## config.mk

```make
export PLATFORM = ihp-sg13g2
export DESIGN_NAME = out_port_ctrl
export DESIGN_NICKNAME = d
export VERILOG_FILES = /design/src/rtl/router_pkg.sv /design/src/rtl/starve_ctr.sv /design/src/rtl/out_port_ctrl.sv
export SDC_FILE = /design/constraint.sdc
export NUM_CORES = 1
export LEC_CHECK = 0
export ABC_AREA = 1
export BUFFER_PORTS_ARGS = -buffer_cell sg13g2_buf_2
export CORE_MARGIN = 30
export CORE_UTILIZATION = 40
export DETAILED_ROUTE_END_ITERATION = 8
export GPL_TIMING_DRIVEN = 1
export RECOVER_POWER = 25
export SYNTH_ARGS = -nofsm -noshare
export SYNTH_HDL_FRONTEND = slang
export SYNTH_SLANG_ARGS = --single-unit
```

## constraint.sdc

```tcl
create_clock -name clk -period 2.5 [get_ports clk]
set_input_delay 0.75 -clock clk [delete_from_list [all_inputs] [get_ports clk]]
set_output_delay 0.75 -clock clk [all_outputs]
set_load 0.02 [all_outputs]
```

## src/rtl/router_pkg.sv

```systemverilog
// Shared router types: flit width, input count, direction and select types.
// Helper picks the lowest set bit of a request vector.
package router_pkg;

  localparam int WL     = 16;
  localparam int NUM_IN = 4;

  typedef enum logic [2:0] {N, E, S, W, L} dir_t;

  typedef logic [WL-1:0] flit_t;
  typedef logic [1:0]    sel_t;

  function automatic sel_t lowest(
    input logic [NUM_IN-1:0] v
  );
    lowest = '0;
    for (int i = NUM_IN-1; i >= 0; i--) begin
      if (v[i]) lowest = sel_t'(i);
    end
  endfunction

endpackage

```

## src/rtl/starve_ctr.sv

```systemverilog
// Saturating lost-arbitration counter for one candidate input.
// Holds under backpressure; clears on a win or a dropped request.
module starve_ctr #(
  parameter int unsigned LIM = 8
) (
  input  logic clk,
  input  logic rst,
  input  logic req,
  input  logic lost,
  input  logic won,
  output logic sat
);

  localparam logic [7:0] LIM8 = 8'(LIM);

  logic [7:0] cnt_q;
  logic [7:0] cnt_d;

  always_comb begin
    cnt_d = cnt_q;
    if (!req || won) begin
      cnt_d = '0;
    end else if (lost && cnt_q != LIM8) begin
      cnt_d = cnt_q + 8'd1;
    end
  end

  always_ff @(posedge clk) begin
    if (rst) begin
      cnt_q <= '0;
    end else begin
      cnt_q <= cnt_d;
    end
  end

  assign sat = (LIM8 != 8'd0) && req && (cnt_q == LIM8);

endmodule

```

## src/rtl/out_port_ctrl.sv

```systemverilog
// Output-direction drain engine: grant select, FIFO pop and
// registered output flit with starvation override.
module out_port_ctrl
  import router_pkg::*;
#(
  parameter int          WL         = 16,
  parameter int unsigned STARVE_LIM = 8
) (
  input  logic                 clk,
  input  logic                 rst,
  input  logic [NUM_IN-1:0]    req,
  input  logic [1:0]           sel,
  input  logic [NUM_IN*WL-1:0] in_data,
  output logic [NUM_IN-1:0]    pop,
  output logic                 out_valid,
  output logic [WL-1:0]        out_data,
  input  logic                 out_ready,
  output logic                 starve_evt
);

  typedef enum logic {EMPTY, FULL} state_t;

  state_t        state_q, state_d;
  logic [WL-1:0] data_q, data_d;
  logic          evt_q, evt_d;

  logic [NUM_IN-1:0] sat_vec;
  logic [NUM_IN-1:0] lost_vec;
  logic              load_ok;
  logic              gnt_v;
  logic              ovr;
  sel_t              g;

  for (genvar i = 0; i < NUM_IN; i++) begin : g_ctr
    assign lost_vec[i] = req[i] & load_ok & ~pop[i];

    starve_ctr #(
      .LIM (STARVE_LIM)
    ) u_ctr (
      .clk  (clk),
      .rst  (rst),
      .req  (req[i]),
      .lost (lost_vec[i]),
      .won  (pop[i]),
      .sat  (sat_vec[i])
    );
  end

  // Override first, then arbiter index, then any requester (sel/req skew).
  always_comb begin
    gnt_v = 1'b0;
    ovr   = 1'b0;
    g     = '0;
    if (|sat_vec) begin
      gnt_v = 1'b1;
      ovr   = 1'b1;
      g     = lowest(sat_vec);
    end else if (req[sel]) begin
      gnt_v = 1'b1;
      g     = sel;
    end else if (|req) begin
      gnt_v = 1'b1;
      g     = lowest(req);
    end
  end

  always_comb begin
    load_ok = (state_q == EMPTY) | out_ready;
    pop     = '0;
    state_d = state_q;
    data_d  = data_q;
    evt_d   = evt_q;
    if (load_ok) begin
      if (gnt_v) begin
        pop[g]  = ~rst;
        state_d = FULL;
        data_d  = in_data[g*WL +: WL];
        evt_d   = ovr;
      end else begin
        state_d = EMPTY;
        evt_d   = 1'b0;
      end
    end
  end

  always_ff @(posedge clk) begin
    if (rst) begin
      state_q <= EMPTY;
      data_q  <= '0;
      evt_q   <= 1'b0;
    end else begin
      state_q <= state_d;
      data_q  <= data_d;
      evt_q   <= evt_d;
    end
  end

  assign out_valid  = (state_q == FULL);
  assign out_data   = data_q;
  assign starve_evt = evt_q;

endmodule

```

# [Word level (Yosys, flattened, before mapping)]
# Index checks and enable logic that the tools add are counted.
# Widths: inputs -> output; s select.
[classes] n_addsub=4 n_lt_le_gt_ge=3 n_eq_ne=8 n_shift=1 muxes=23 n_bitwise=16 n_reduce_logical=24
[ops] cell="$shiftx 64x7->16" count=1
[ops] cell="$add 8x1->8 const B" count=4
[ops] cell="$eq 8x4->1 const B" count=4
[ops] cell="$ne 8x4->1 const B" count=4
[ops] cell="$mux 2" count=11
[ops] cell="$logic_and 1x1->1" count=9
[ops] cell="$and 1x1->1" count=8
[ops] cell="$mux 1" count=8
[ops] cell="$mux 4" count=2
[ops] cell="$reduce_or 2->1" count=4
[ops] cell="$reduce_or 4->1" count=2
[ops] cell="$lt 2x3->1 const B" count=2
[ops] cell="$not 1->1" count=6
[ops] cell="$and 4x4->4" count=1
[ops] cell="$logic_not 1->1" count=4
[ops] cell="$logic_or 1x1->1" count=4
[ops] cell="$bmux 1 s2" count=1
[ops] cell="$demux 1 s2" count=1
[ops] cell="$ge 2x1->1 const B" count=1
[ops] cell="$reduce_and 2->1" count=1
[ops] cell="$or 1x1->1" count=1
[totals] ff_bits=50 out_inout_bits=22 elab_cells=86

# [Longest topological paths before layout]
# Gate-level depths: netlist of the first run.
[depth] depth_word=17 mapped_depth=15 depth_no_buf=15

# [Hierarchy]
# From an unflattened synthesis of the first run, not the netlist that was laid out.
[unflattened] hier_cells=441 hier_area_um2=6023.8
[modules_own_cells] module="out_port_ctrl" instances=1 cells_per_inst=253 area_per_inst_um2=3120.8 seq_area_each_um2=881.8
[modules_own_cells] module="starve_ctr" instances=4 cells_per_inst=47 area_per_inst_um2=725.8 seq_area_each_um2=391.9

# [Least setup slack after synthesis of the first run]
# Ideal clock, no wire load.
[synth_path] path_kind="input to output" from="input req[3]" to="output pop[2]" arrival_time_ps=1619 required_ps=1750 slack_ps=131 path_stages=12 n_path_buf=2 path_cell_list="inv_1 -> nand2_1 -> nand2_1 -> nand2_1 -> nand2_1 -> nand2_1 -> nand2_2 -> nand2_2 -> nor2_2 -> and2_1 -> buf_2 -> buf_1"
[synth_between] elab_chain_len=14 word_cells_on_any_way=27 cone_classes="2 x order compare; 20 x mux; 1 x bitwise; 4 x reduce/logical"
[synth_rtl] item="start, declared" line="out_port_ctrl.sv:11" text="input logic [NUM_IN-1:0] req,"
[synth_rtl] item="$mux 2 (4 in a row)" line="router_pkg.sv:18" text="if (v[i]) lowest = sel_t'(i);"
[synth_rtl] item="$mux 2" line="out_port_ctrl.sv:61" text="end else if (|req) begin"
[synth_rtl] item="$mux 2" line="out_port_ctrl.sv:58" text="end else if (req[sel]) begin"
[synth_rtl] item="$mux 2" line="out_port_ctrl.sv:54" text="if (|sat_vec) begin"
[synth_rtl] item="$lt 2x3->1 (not written as such) / $ge 2x1->1 (equally long branches)" line="out_port_ctrl.sv:75" text="pop[g] = ~rst;"
[synth_rtl] item="$logic_and 1x1->1 (not written as such)" line="out_port_ctrl.sv:75"
[synth_rtl] item="$mux 1 (not written as such)" line="out_port_ctrl.sv:75"
[synth_rtl] item="$demux 1 s2" line="out_port_ctrl.sv:75"
[synth_rtl] item="$and 4x4->4 (no line)"
[synth_rtl] item="$mux 4 (*)" line="out_port_ctrl.sv:74" text="if (gnt_v) begin"
[synth_rtl] item="$mux 4 (*)" line="out_port_ctrl.sv:73" text="if (load_ok) begin"
[synth_rtl] item="end, declared" line="out_port_ctrl.sv:14" text="output logic [NUM_IN-1:0] pop,"
# Every way passes the cells marked *; elsewhere a longest branch is shown, timed or not. The select of a mux whose other input is x is not followed.

# [Final worst setup path of the first run]
[layout_path] from="input req[3]" to="output pop[0]"
# Same word-level chain as after synthesis.

==> Flow_metrics.wiki, run 1 <==
{| class="wikitable"
! Metric !! Value
|-
| Number of tapcells || 0
|-
| Max-cap violations || 0
|-
| CP Class || in2out
|-
| Status || finished clean
|-
| Worst hold margin || 0.316 ns
|-
| Number of global-route vias before repair || 3,060
|-
| Wire length per cell || around 23 µm
|-
| Clock Sinks || 50
|-
| Share of cells above drive strength 1 || 25.5%
|-
| Global-route wire length before repair || 20,300 µm
|-
| Diodes inserted || 0
|-
| Endpoint kind of the worst setup timing path || output port
|-
| Destination of the worst hold path || g_ctr[2].u_ctr.cnt_q[5]
|-
| Worst setup skew after layout || 0.00578 ns
|-
| Dpl cells || 568
|-
| Worst voltage drop across the vdd grid || approximately 3.5 mV
|-
| Pins over their fanout limit || 0
|-
| Worst setup slack before clock tree synthesis || about 0.06 ns
|-
| Count of final hold-check violations || 0
|-
| Count of synthesis-stage warnings from yosys || 1
|-
| Finished Layout Cells || 585
|-
| Count of cell types in the netlist || 28
|-
| Reg clk slew, reported paths || around 0.050 ns
|-
| Maximum root-to-sink buffer count || 2
|-
| Most area-consuming cells after synthesis || sg13g2_dfrbpq_1 43%, sg13g2_nand2_1 9.3%, sg13g2_nor2_1 7.3%
|-
| Detailed Place HPWL || 11,300 µm
|-
| Pin count of the biggest net entering global routing || 9
|-
| Cell Pwr Density || between 200 and 250 nW/µm²
|-
| Utilization of the core after routing || ~50%
|-
| Mean cell area of the mapped netlist || 13.7 µm²
|-
| Top Family by Delay on Critical Path || simple AND/OR/NAND/NOR gates
|-
| Number of antenna violations at the first check in global routing || 0
|-
| DRC violations left || 0
|-
| Cell type contributing the most total cell area after synthesis || sg13g2_dfrbpq_1
|-
| Combined global-route utilization of all metal layers || 5.66%
|-
| Library cell contributing the largest single delay on the critical path || sg13g2_nand4_1
|-
| Antenna-violating nets left || 0
|-
| Worst-Margin Slew || roughly 0.32 ns
|-
| Height of the chip || approximately 180 µm
|-
| Synth Register Bits || 50
|-
| Reg-to-reg critical path endpoint || out_data[12]
|-
| Hold path startpoint || g_ctr[2].u_ctr.cnt_q[5]
|-
| Clock period minus final worst setup slack || 2.41 ns
|-
| Wirelength, routed || 13,200 µm
|-
| Number of cell rows || 31
|-
| Clock Latency Late Sink || around 0.23 ns
|-
| Floorplan core area || approximately 14,000 µm²
|-
| Arrival time at the worst endpoint || 1.66 ns
|-
| Relative max-transition margin || about 87%
|-
| Post-synthesis instance area || 5750 µm²
|-
| Start of the worst register-to-register path || g_ctr[1].u_ctr.cnt_q[0]
|-
| Setup crit start kind || primary input
|-
| Total negative slack || 0 ns
|-
| Final Worst Setup Slack || just over 0.09 ns
|-
| Global-route congestion overflow total || 0
|-
| Initial DRC count || 113
|-
| Initial cell density of the core || between 40 and 50%
|-
| Most instantiated flip-flop cell in the synthesis netlist || sg13g2_dfrbpq_1
|-
| CP required || 1.75 ns
|-
| Register area share after synthesis || 42.6%
|-
| Critical Path Fanout Max || 6
|-
| Via density || 5.15
|-
| CP Cell Sequence || buf_2 > inv_1 > nand2_1 > a21oi_1 > nand3_1 > nand2_2 > nand4_1 > inv_2 > buf_8
|-
| First-pass detailed-route iteration total || 4
|-
| Worst stage delay on the critical path || about 0.22 ns
|-
| Syn-to-layout area delta || 23.3%
|-
| Final slew viol count || 0
|-
| Leakage power figure || 452 nW
|-
| Crit share post-route || 96.4%
|-
| Routability congestion estimate from global placement || 0.557
|-
| Die ar. || 32,400 µm²
|-
| # setup viols final || 0
|-
| Buffers plus inverters on the worst setup path || 4
|-
| Count of cells along the worst hold path || 2
|-
| Final Net Count || 654
|-
| Cell at the root of the clock tree || sg13g2_buf_4
|-
| Vias post-DR || 3,011
|-
| Die outline width || 180 µm
|-
| Type of the most critical hold path || reg2reg
|-
| IO buf count || 94
|-
| Number of cells on the worst reg-to-reg path || 16
|-
| RSZ-0062 raised after global routing || no
|-
| Cell count after synthesis || 420
|-
| Total I/O pin count || 95
|-
| Share of the synthesized area in the top cell type || 42.6%
|-
| Worst R2R Setup Slack || 0.87 ns
|-
| Achievable frequency || 415 MHz
|-
| # H-tree levels || 3
|-
| Clock tree from TritonCTS || built
|-
| TritonCTS Buffers || 9
|}
[through the flow]
stage / total power [mW] / instance area (µm²)
global placement: 1.43 / 6930
CTS: 1.75 / 7090
global route: 1.80 / 7090
finish: 1.73 / 7090
floorplan: 1.32 / 6110
detailed placement: 1.43 / 6930
[how the worst max path moves through the flow]
stage,startpoint,slack [ns],to,cells after the start
2_1_floorplan,req[3],0.13,pop[2],12
3_3_place_gp,req[3],0.10,pop[0],9
3_5_place_dp,req[3],0.06,pop[0],9
4_1_cts,req[3],0.06,pop[0],9
5_1_grt,req[3],0.002,pop[0],11
6_report,req[3],0.09,pop[0],9
[synth_stat cells (4+ instances only)]
cell	instances
sg13g2_nor2_1	58
sg13g2_nand4_1	4
sg13g2_buf_1	7
sg13g2_nor4_1	5
sg13g2_a21oi_2	5
sg13g2_nand2_1	74
sg13g2_xor2_1	5
sg13g2_nor2_2	21
sg13g2_xnor2_1	12
sg13g2_nand3_1	25
sg13g2_nand2_2	24
sg13g2_inv_1	21
sg13g2_nor2b_1	23
sg13g2_o21ai_1	18
sg13g2_dfrbpq_1	50
sg13g2_nand2b_1	7
sg13g2_inv_2	9
sg13g2_nor3_1	15
sg13g2_a21oi_1	21
[timing repair]
action / 4_1_cts / 5_1_grt
hold buffers: 0 / 0
resized for setup: 0 / 2
endpoints found under the setup margin: 0 / 1
setup buffers: 0 / 2
[cell families (layout without fill, tap and decap cells)]
logic type / Yosys count / count (layout) / share of synthesized area, %
simple gates: 261 / 261 / 39.0
flops: 50 / 50 / 42.6
buf+inv: 46 / 162 / 6.40
compound gates: 45 / 45 / 7.60
xor+xnor: 17 / 17 / 4.29
other cells: 1 / 50 / 0.126
[tightest hold or removal path, delay by kind of cell, from the launching register on]
family	cells	cell delay [ns]
flip-flops	1	0.19
AO/OA/AOI/OAI	1	0.05
AND/OR/NAND/NOR	1	0.04
[layer usage]
metal   vias up  GRT usage [%]  wire, µm
Metal1     1653              -         -
Metal2     1308           14.4      7370
Metal3       46           8.61      5490
Metal4        4          0.281       341
Metal5        -              0        14
[area by class of cell]
class | instances | area [µm²]
Clock buffer | 9 | 131
Multi-Input combinational cell | 323 | 2930
Tie cell | 50 | 363
Sequential cell | 50 | 2450
Timing Repair Buffer | 116 | 996
Inverter | 31 | 192
Fill cell | 887 | 6910
Clock inverter | 6 | 32.7
[sequential cells by signal, summed over array words and instances, names as in the netlist]
register           cells
starve_evt             1
out_valid              1
out_data              16
g_ctr.u_ctr.cnt_q     32
[cell usage in the layout (no fill, tap or decap), types with 4 or more instances in the layout]
cell type         n
sg13g2_nand4_1    4
sg13g2_nor2_2    21
sg13g2_tiehi     50
sg13g2_xnor2_1   12
sg13g2_nor4_1     5
sg13g2_nand2b_1   7
sg13g2_buf_1     39
sg13g2_dfrbpq_1  50
sg13g2_inv_2     10
sg13g2_buf_4      9
sg13g2_nand3_1   25
sg13g2_nand2_2   24
sg13g2_nor2b_1   23
sg13g2_a21oi_2    5
sg13g2_buf_2     76
sg13g2_a21oi_1   21
sg13g2_xor2_1     5
sg13g2_nand2_1   74
sg13g2_nor3_1    15
sg13g2_o21ai_1   18
sg13g2_inv_1     26
sg13g2_nor2_1    58
[where the power goes]
| group | switching (mW) | internal (mW) | total [mW] |
|---|---|---|---|
| sequential | 0.0156 | 1.13 | 1.14 |
| clock | 0.177 | 0.140 | 0.318 |
| combinational | 0.161 | 0.108 | 0.270 |
| total | 0.354 | 1.37 | 1.73 |
No activity file was read; power rests on OpenSTA's default activity.
==> run 2, diff against run 1 <==
Settings changed: RECOVER_POWER 25 to unset.
==> run 2 against run 1 <==
Net effect: final area increased by 0.43%; setup slack about the same; final cell count unchanged; critical path type unchanged; largest cell class unchanged; largest power group unchanged.
==> Flow_metrics.wiki, run 2 (synthesis results as in run 1) <==
{| class="wikitable"
! Metric !! Value
|-
| Metal3 Track Usage GR || 8.61% (unchanged)
|-
| Share of cells above drive strength 1 || 28.4% (+2.9 points)
|-
| Metal3 wire len || 5440 µm (-0.80%)
|-
| Worst R2R Setup Slack || 0.88 ns (about the same)
|-
| Syn-to-layout area delta || 23.8%
|-
| Leakage power figure || 452 nW (about the same)
|-
| Combined global-route utilization of all metal layers || 5.66% (unchanged)
|-
| Wire length per cell || 22.5 µm (-0.21%)
|-
| CP Cell Sequence || buf_2 > inv_1 > nand2_1 > a21oi_1 > nand3_1 > nand2_2 > nand4_1 > inv_2 > buf_8
|-
| Cell Pwr Density || 243 nW/µm² (-0.11%)
|-
| Relative max-transition margin || 87.4% (about the same)
|-
| Cell area after layout || 7120 µm² (+0.43%)
|-
| Cts-stage hold buffer count || 0 (unchanged)
|-
| Max-cap violations || 0 (unchanged)
|-
| Type of the most critical hold path || reg2reg
|-
| CP required || 1.75 ns (about the same)
|-
| Global-route congestion overflow total || 0 (unchanged)
|-
| Total placed instance area || 6930 µm² (unchanged)
|-
| Start of the worst register-to-register path || g_ctr[1].u_ctr.cnt_q[0]
|-
| Setup crit start kind || primary input
|-
| Height of the chip || 180 µm (unchanged)
|-
| # setup viols final || 0 (unchanged)
|-
| Number of global-route vias before repair || 3,060 (unchanged)
|-
| Number of tapcells || 0 (unchanged)
|-
| Worst setup skew after layout || 0.00564 ns (-0.000144 ns)
|-
| Worst setup slack before clock tree synthesis || 0.0588 ns (unchanged)
|-
| Vias post-DR || 2,998 (-0.43%)
|-
| Arrival time at the worst endpoint || 1.66 ns (about the same)
|-
| Wirelength, routed || 13,200 µm (-0.21%)
|-
| Metal4 layer usage reported by global route || 0.281% (unchanged)
|-
| Top Family by Delay on Critical Path || simple AND/OR/NAND/NOR gates
|-
| Wire length on Metal2 || 7310 µm (-0.81%)
|-
| Clock Latency Late Sink || 0.23 ns (about the same)
|-
| Clock tree from TritonCTS || built
|-
| Cell at the root of the clock tree || sg13g2_buf_4
|-
| Number of cell rows || 31 (unchanged)
|-
| Layer with the highest usage after global routing || Metal2
|-
| Count of final hold-check violations || 0 (unchanged)
|-
| First element of the critical path || req[3]
|-
| GRT Metal2 Usage || 14.4% (unchanged)
|-
| Endpoint kind of the worst setup timing path || output port
|-
| Antenna-violating nets left || 0 (unchanged)
|-
| Die ar. || 32,400 µm² (unchanged)
|-
| RSZ-0062 raised after global routing || no
|-
| Clock period minus final worst setup slack || 2.41 ns (-0.000264 ns)
|-
| CP Class || in2out
|-
| IO buf count || 94 (unchanged)
|-
| Fillers || 881 (-0.68%)
|-
| Crit share post-route || 96.4% (about the same)
|-
| DRC violations left || 0 (unchanged)
|-
| Max FFs per register || 32 (unchanged)
|-
| Initial cell density of the core || 41.1% (unchanged)
|-
| Clock Sinks || 50 (unchanged)
|-
| Number of antenna violations at the first check in global routing || 0 (unchanged)
|-
| Initial DRC count || 112 (-0.88%)
|-
| Worst-Margin Slew || 0.316 ns (-0.0000663 ns)
|-
| Reg clk slew, reported paths || 0.05 ns (about the same)
|-
| Final Worst Setup Slack || 0.0912 ns (+0.000264 ns)
|-
| TritonCTS Buffers || 9 (unchanged)
|-
| Pins over their fanout limit || 0 (unchanged)
|-
| Achievable frequency || 415 MHz (about the same)
|-
| Most common cell after layout, fill and taps aside || sg13g2_buf_2
|-
| Final slew viol count || 0 (unchanged)
|-
| Via density || 5.12 (-0.43%)
|-
| Total I/O pin count || 95 (unchanged)
|-
| Critical Path Fanout Max || 6 (unchanged)
|-
| Hold path startpoint || g_ctr[2].u_ctr.cnt_q[5]
|-
| Diodes inserted || 0 (unchanged)
|-
| Status || finished clean
|-
| Total negative slack || 0 ns (unchanged)
|-
| First-pass detailed-route iteration total || 4 (unchanged)
|-
| Power consumption || 1.73 mW (+0.32%)
|-
| Metal4 WL || 423 µm (+24%)
|-
| Global-route wire length before repair || 20,300 µm (unchanged)
|-
| Pin count of the biggest net entering global routing || 9 (unchanged)
|-
| Floorplan core area || 14,000 µm² (unchanged)
|-
| # H-tree levels || 3 (unchanged)
|-
| Die outline width || 180 µm (unchanged)
|-
| Routability congestion estimate from global placement || 0.557 (unchanged)
|-
| Worst stage delay on the critical path || 0.22 ns (about the same)
|-
| Worst voltage drop across the vdd grid || 3.59 mV (+2.9%)
|-
| Largest register by flop count || g_ctr.u_ctr.cnt_q
|-
| Final Net Count || 654 (unchanged)
|-
| Commonest cells after routing, fill and taps aside || 93 x sg13g2_buf_2, 74 x sg13g2_nand2_1, 58 x sg13g2_nor2_1, 50 x sg13g2_dfrbpq_1, 50 x sg13g2_tiehi
|-
| Library cell contributing the largest single delay on the critical path || sg13g2_nand4_1
|-
| Buffers plus inverters on the worst setup path || 4 (unchanged)
|-
| Maximum root-to-sink buffer count || 2 (unchanged)
|-
| Detailed Place HPWL || 11,300 µm (unchanged)
|}
==> run 2: cell type report <==
type / instances / area (µm²) / area share [%]
Clock buffer: 9 / 131 / 1.83
Clock inverter: 6 / 32.7 / 0.458
Inverter: 31 / 192 / 2.70
Multi-Input combinational cell: 323 / 2930 / 41.1
Sequential cell: 50 / 2450 / 34.4
Tie cell: 50 / 363 / 5.09
Timing Repair Buffer: 116 / 1030 / 14.4
==> run 2: where the power goes <==
part	switching [mW]	total (mW)	internal [mW]
Clock	0.177	0.317	0.140
Combinational	0.161	0.275	0.114
Sequential	0.0157	1.14	1.13
Total	0.353	1.73	1.38
==> run 2: metal layers <==
metal	vias up	part of all wire (%)
Metal5	-	0.053
Metal2	1292	55
Metal1	1653	-
Metal3	51	41
Metal4	2	3.2
==> run 2: tightest hold or removal path, cell delays in order (launching register included) <==
cell and delay, ns:
sg13g2_dfrbpq_1 0.19, sg13g2_a21oi_1 0.05, sg13g2_nor4_1 0.04
==> run 2: through the flow <==
| step | hold slack (ns) | instances | utilization (%) |
|---|---|---|---|
| 4_1_cts | 0.325 | 583 | 50.6 |
| 6_report | 0.316 | 585 | 50.9 |
| 2_1_floorplan | 0.284 | 469 | - |
| 3_5_place_dp | 0.310 | 568 | 49.5 |
| 3_3_place_gp | 0.301 | 568 | 49.5 |
| 5_1_grt | 0.343 | 585 | 50.9 |
==> run 2: timing repair <==
| item | CTS | global route |
|---|---|---|
| setup endpoints to repair | 0 | 1 |
| endpoints found under the hold margin | 0 | 0 |
| setup buffers | 0 | 2 |
| gates resized for setup | 0 | 2 |
==> run 2: worst paths after layout <==
check / end / depth (start not counted)
max: pop[0] / 9
max reg2reg: out_data[12] / 16
min: g_ctr[2].u_ctr.cnt_q[5] / 2
min reg2reg: g_ctr[2].u_ctr.cnt_q[5] / 2
==> run 3, diff against run 2 <==
Settings changed: CTS_CLUSTER_DIAMETER set to 40, PLACE_DENSITY set to 0.66, RECOVER_POWER set to 100.
Clock period 2.5 ns to 2.1 ns, I/O delays scaled along.
==> run 3 against run 2 <==
Net effect: combinational power grew 24%; clock power increased by 22%; sequential cell count stayed put; first-iteration DRC count increased by 54%; sequential share of layout area down 1.1 points; via count rose by 0.77%; final area is 3.4% higher; final cell count is 2.6% higher; register-to-register slack lost 0.44 ns; critical path type unchanged; largest cell class unchanged.
==> Flow_metrics.wiki, run 3 (synthesis results as in run 1) <==
{| class="wikitable"
! Metric !! Value
|-
| Number of cells on the worst reg-to-reg path || 13 (-3)
|-
| Wire length on Metal2 || 7690 µm (+5.2%)
|-
| Total I/O pin count || 95 (unchanged)
|-
| Finished Layout Cells || 600 (+2.6%)
|-
| Number of cell rows || 31 (unchanged)
|-
| First-pass detailed-route iteration total || 4 (unchanged)
|-
| Initial DRC count || 172 (+54%)
|-
| Pin count of the biggest net entering global routing || 9 (unchanged)
|-
| Commonest cells after routing, fill and taps aside || 68 x sg13g2_nand2_1, 68 x sg13g2_buf_2, 56 x sg13g2_nor2_1, 55 x sg13g2_buf_1
|-
| Max-cap violations || 0 (unchanged)
|-
| CP Class || in2out
|-
| Metal4 WL || 415 µm (-1.9%)
|-
| Die outline width || 180 µm (unchanged)
|-
| Worst-Margin Slew || 0.310 ns (-0.00631 ns)
|-
| Worst voltage drop across the vdd grid || 4.95 mV (+38%)
|-
| Total negative slack || 0 ns (unchanged)
|-
| Library cell contributing the largest single delay on the critical path || sg13g2_nand3_1
|-
| Type of the most critical hold path || reg2reg
|-
| DRC violations left || 0 (unchanged)
|-
| Achievable frequency || 487 MHz
|-
| Crit share post-route || 97.8%
|-
| Leakage power figure || 444 nW (-1.9%)
|-
| Vias post-DR || 3,021 (+0.77%)
|-
| Diodes inserted || 0 (unchanged)
|-
| Detailed Place HPWL || 11,400 µm (+0.78%)
|-
| Top Family by Delay on Critical Path || simple AND/OR/NAND/NOR gates
|-
| # setup viols final || 0 (unchanged)
|-
| TritonCTS Buffers || 9 (unchanged)
|-
| Syn-to-layout area delta || 28.0%
|-
| Sequential share of power || 65.0% (-0.8 points)
|-
| Via density || 5.04 (-1.8%)
|-
| Routability congestion estimate from global placement || 0.572 (+2.7%)
|-
| Metal3 wire len || 5560 µm (+2.2%)
|-
| Clock group share of total power || 18.6% (+0.3 points)
|-
| Switching power || 0.435 mW (+23%)
|-
| Height of the chip || 180 µm (unchanged)
|-
| Worst setup skew after layout || 0.00550 ns (-0.000134 ns)
|-
| Sw Ratio || 20.8% (+0.47 points)
|-
| Number of global-route vias before repair || 3,063 (+0.098%)
|-
| Final slew viol count || 0 (unchanged)
|-
| Number of tapcells || 0 (unchanged)
|-
| Total placed instance area || 7010 µm² (+1.2%)
|-
| Initial cell density of the core || 41.1% (unchanged)
|-
| Endpoint kind of the worst setup timing path || output port
|-
| Clock Latency Late Sink || 0.24 ns (about the same)
|-
| Top routing layer used || Metal4
|-
| Worst R2R Setup Slack || 0.44 ns (-0.44 ns)
|-
| Most repeated library cell on the critical path || sg13g2_nand2_2
|-
| Combined global-route utilization of all metal layers || 5.74% (+0.080 points)
|-
| Utilization of the core after routing || 52.6% (+1.7 points)
|-
| Setup crit start kind || primary input
|-
| Status || finished clean
|-
| IO buf count || 94 (unchanged)
|-
| Maximum root-to-sink buffer count || 2 (unchanged)
|-
| Final Net Count || 669 (+2.3%)
|-
| CP Cell Sequence || buf_16 > nand2b_1 > nand3_1 > nand2_2 > nand2_2 > nand2_2 > nand2_2 > a21oi_2 > nand2_2 > inv_2 > buf_8
|-
| Start of the worst register-to-register path || g_ctr[2].u_ctr.cnt_q[0]
|-
| Clock tree from TritonCTS || built
|-
| Antenna-violating nets left || 0 (unchanged)
|-
| Cell Pwr Density || 283 nW/µm² (+16%)
|-
| Count of final hold-check violations || 0 (unchanged)
|-
| Share of cells above drive strength 1 || 26.7% (-1.7 points)
|-
| Worst stage delay on the critical path || 0.12 ns (-0.10 ns)
|-
| Cell at the root of the clock tree || sg13g2_buf_4
|-
| Max FFs per register || 32 (unchanged)
|-
| CP endpoint || pop[3]
|-
| Global-route wire length before repair || 20,300 µm (about the same)
|-
| Die ar. || 32,400 µm² (unchanged)
|-
| Pins over their fanout limit || 0 (unchanged)
|-
| Number of antenna violations at the first check in global routing || 0 (unchanged)
|-
| Reg clk slew, reported paths || 0.05 ns (about the same)
|-
| Relative max-transition margin || 87.6% (+0.25 points)
|-
| Internal cell power || 1.65 mW (+20%)
|-
| Clock period minus final worst setup slack || 2.05 ns
|-
| Logic depth of the worst setup path including buffers || 11 (+2)
|-
| Cell area after layout || 7360 µm² (+3.4%)
|-
| Critical Path Fanout Max || 5 (-1)
|-
| # H-tree levels || 3 (unchanged)
|-
| First element of the critical path || sel[0]
|-
| Reg-to-reg critical path endpoint || out_data[5]
|-
| Buffers plus inverters on the worst setup path || 3 (-1)
|-
| Clock Sinks || 50 (unchanged)
|-
| Combinational fraction of design power || 16.4% (+0.5 points)
|-
| Arrival time at the worst endpoint || 1.42 ns (-0.24 ns)
|-
| Largest register by flop count || g_ctr.u_ctr.cnt_q
|-
| Dpl cells || 579 (+1.9%)
|-
| CP required || 1.47 ns (-0.28 ns)
|-
| Wirelength, routed || 13,700 µm (+3.7%)
|-
| Power consumption || 2.09 mW (+20%)
|-
| Global-route congestion overflow total || 0 (unchanged)
|-
| Floorplan core area || 14,000 µm² (unchanged)
|-
| Wire length per cell || 22.8 µm (+1.1%)
|-
| RSZ-0062 raised after global routing || yes
|}
==> run 3: how the worst min path moves through the flow <==
stage / startpoint / endpoint / slack [ns] / cells after the start
6_report: g_ctr[2].u_ctr.cnt_q[5] / g_ctr[2].u_ctr.cnt_q[5] / 0.32 / 2
5_1_grt: g_ctr[2].u_ctr.cnt_q[5] / g_ctr[2].u_ctr.cnt_q[5] / 0.35 / 2
4_1_cts: g_ctr[2].u_ctr.cnt_q[5] / g_ctr[2].u_ctr.cnt_q[5] / 0.32 / 2
3_5_place_dp: g_ctr[2].u_ctr.cnt_q[5] / g_ctr[2].u_ctr.cnt_q[5] / 0.31 / 2
3_3_place_gp: g_ctr[2].u_ctr.cnt_q[5] / g_ctr[2].u_ctr.cnt_q[5] / 0.30 / 2
2_1_floorplan: g_ctr[2].u_ctr.cnt_q[5] / g_ctr[2].u_ctr.cnt_q[5] / 0.28 / 2
==> run 3: area by class of cell <==
type	count	area (µm²)
fill	873	6640
inverter	31	209
timing repair buffer	131	1220
sequential	50	2450
clock inverter	6	32.7
clock buffer	9	131
multi-input combinational	323	2960
tie	50	363
==> run 3: stage by stage <==
| stage | worst slack, ns | hold slack, ns |
|---|---|---|
| 2_1_floorplan | 0.000990 | 0.283 |
| 3_3_place_gp | 0.0234 | 0.305 |
| 3_5_place_dp | -0.0162 | 0.306 |
| 4_1_cts | 0.00465 | 0.321 |
| 5_1_grt | -0.0315 | 0.350 |
| 6_report | 0.0464 | 0.317 |
==> run 3: worst min-delay path: cells and delay by family, from the launching register on <==
family,cells,cell delay [ns]
AND/OR/NAND/NOR,1,0.04
flip-flops,1,0.20
AO/OA/AOI/OAI,1,0.05
==> run 3: what timing repair did <==
action	4_1_cts	5_1_grt
gates resized for setup	5	22
endpoints found under the setup margin	3	4
hold buffers	0	0
gates cloned	0	0
pin swaps	2	14
setup buffers	2	4
==> run 3: layer usage <==
| layer | GRT usage (%) | vias to the layer above |
|---|---|---|
| Metal1 | - | 1683 |
| Metal2 | 15.0 | 1280 |
| Metal3 | 8.64 | 58 |
| Metal4 | 0 | 0 |
| Metal5 | 0 | - |
==> run 3: power by group through the flow <==
stage                     Clock, mW  Combinational (mW)  Sequential (mW)
final                         0.388               0.342             1.36
after global routing          0.437               0.379             1.36
after CTS                     0.404               0.336             1.36
after detailed placement          0               0.330             1.38
after global placement            0               0.325             1.38
after floorplan                   0               0.184             1.39
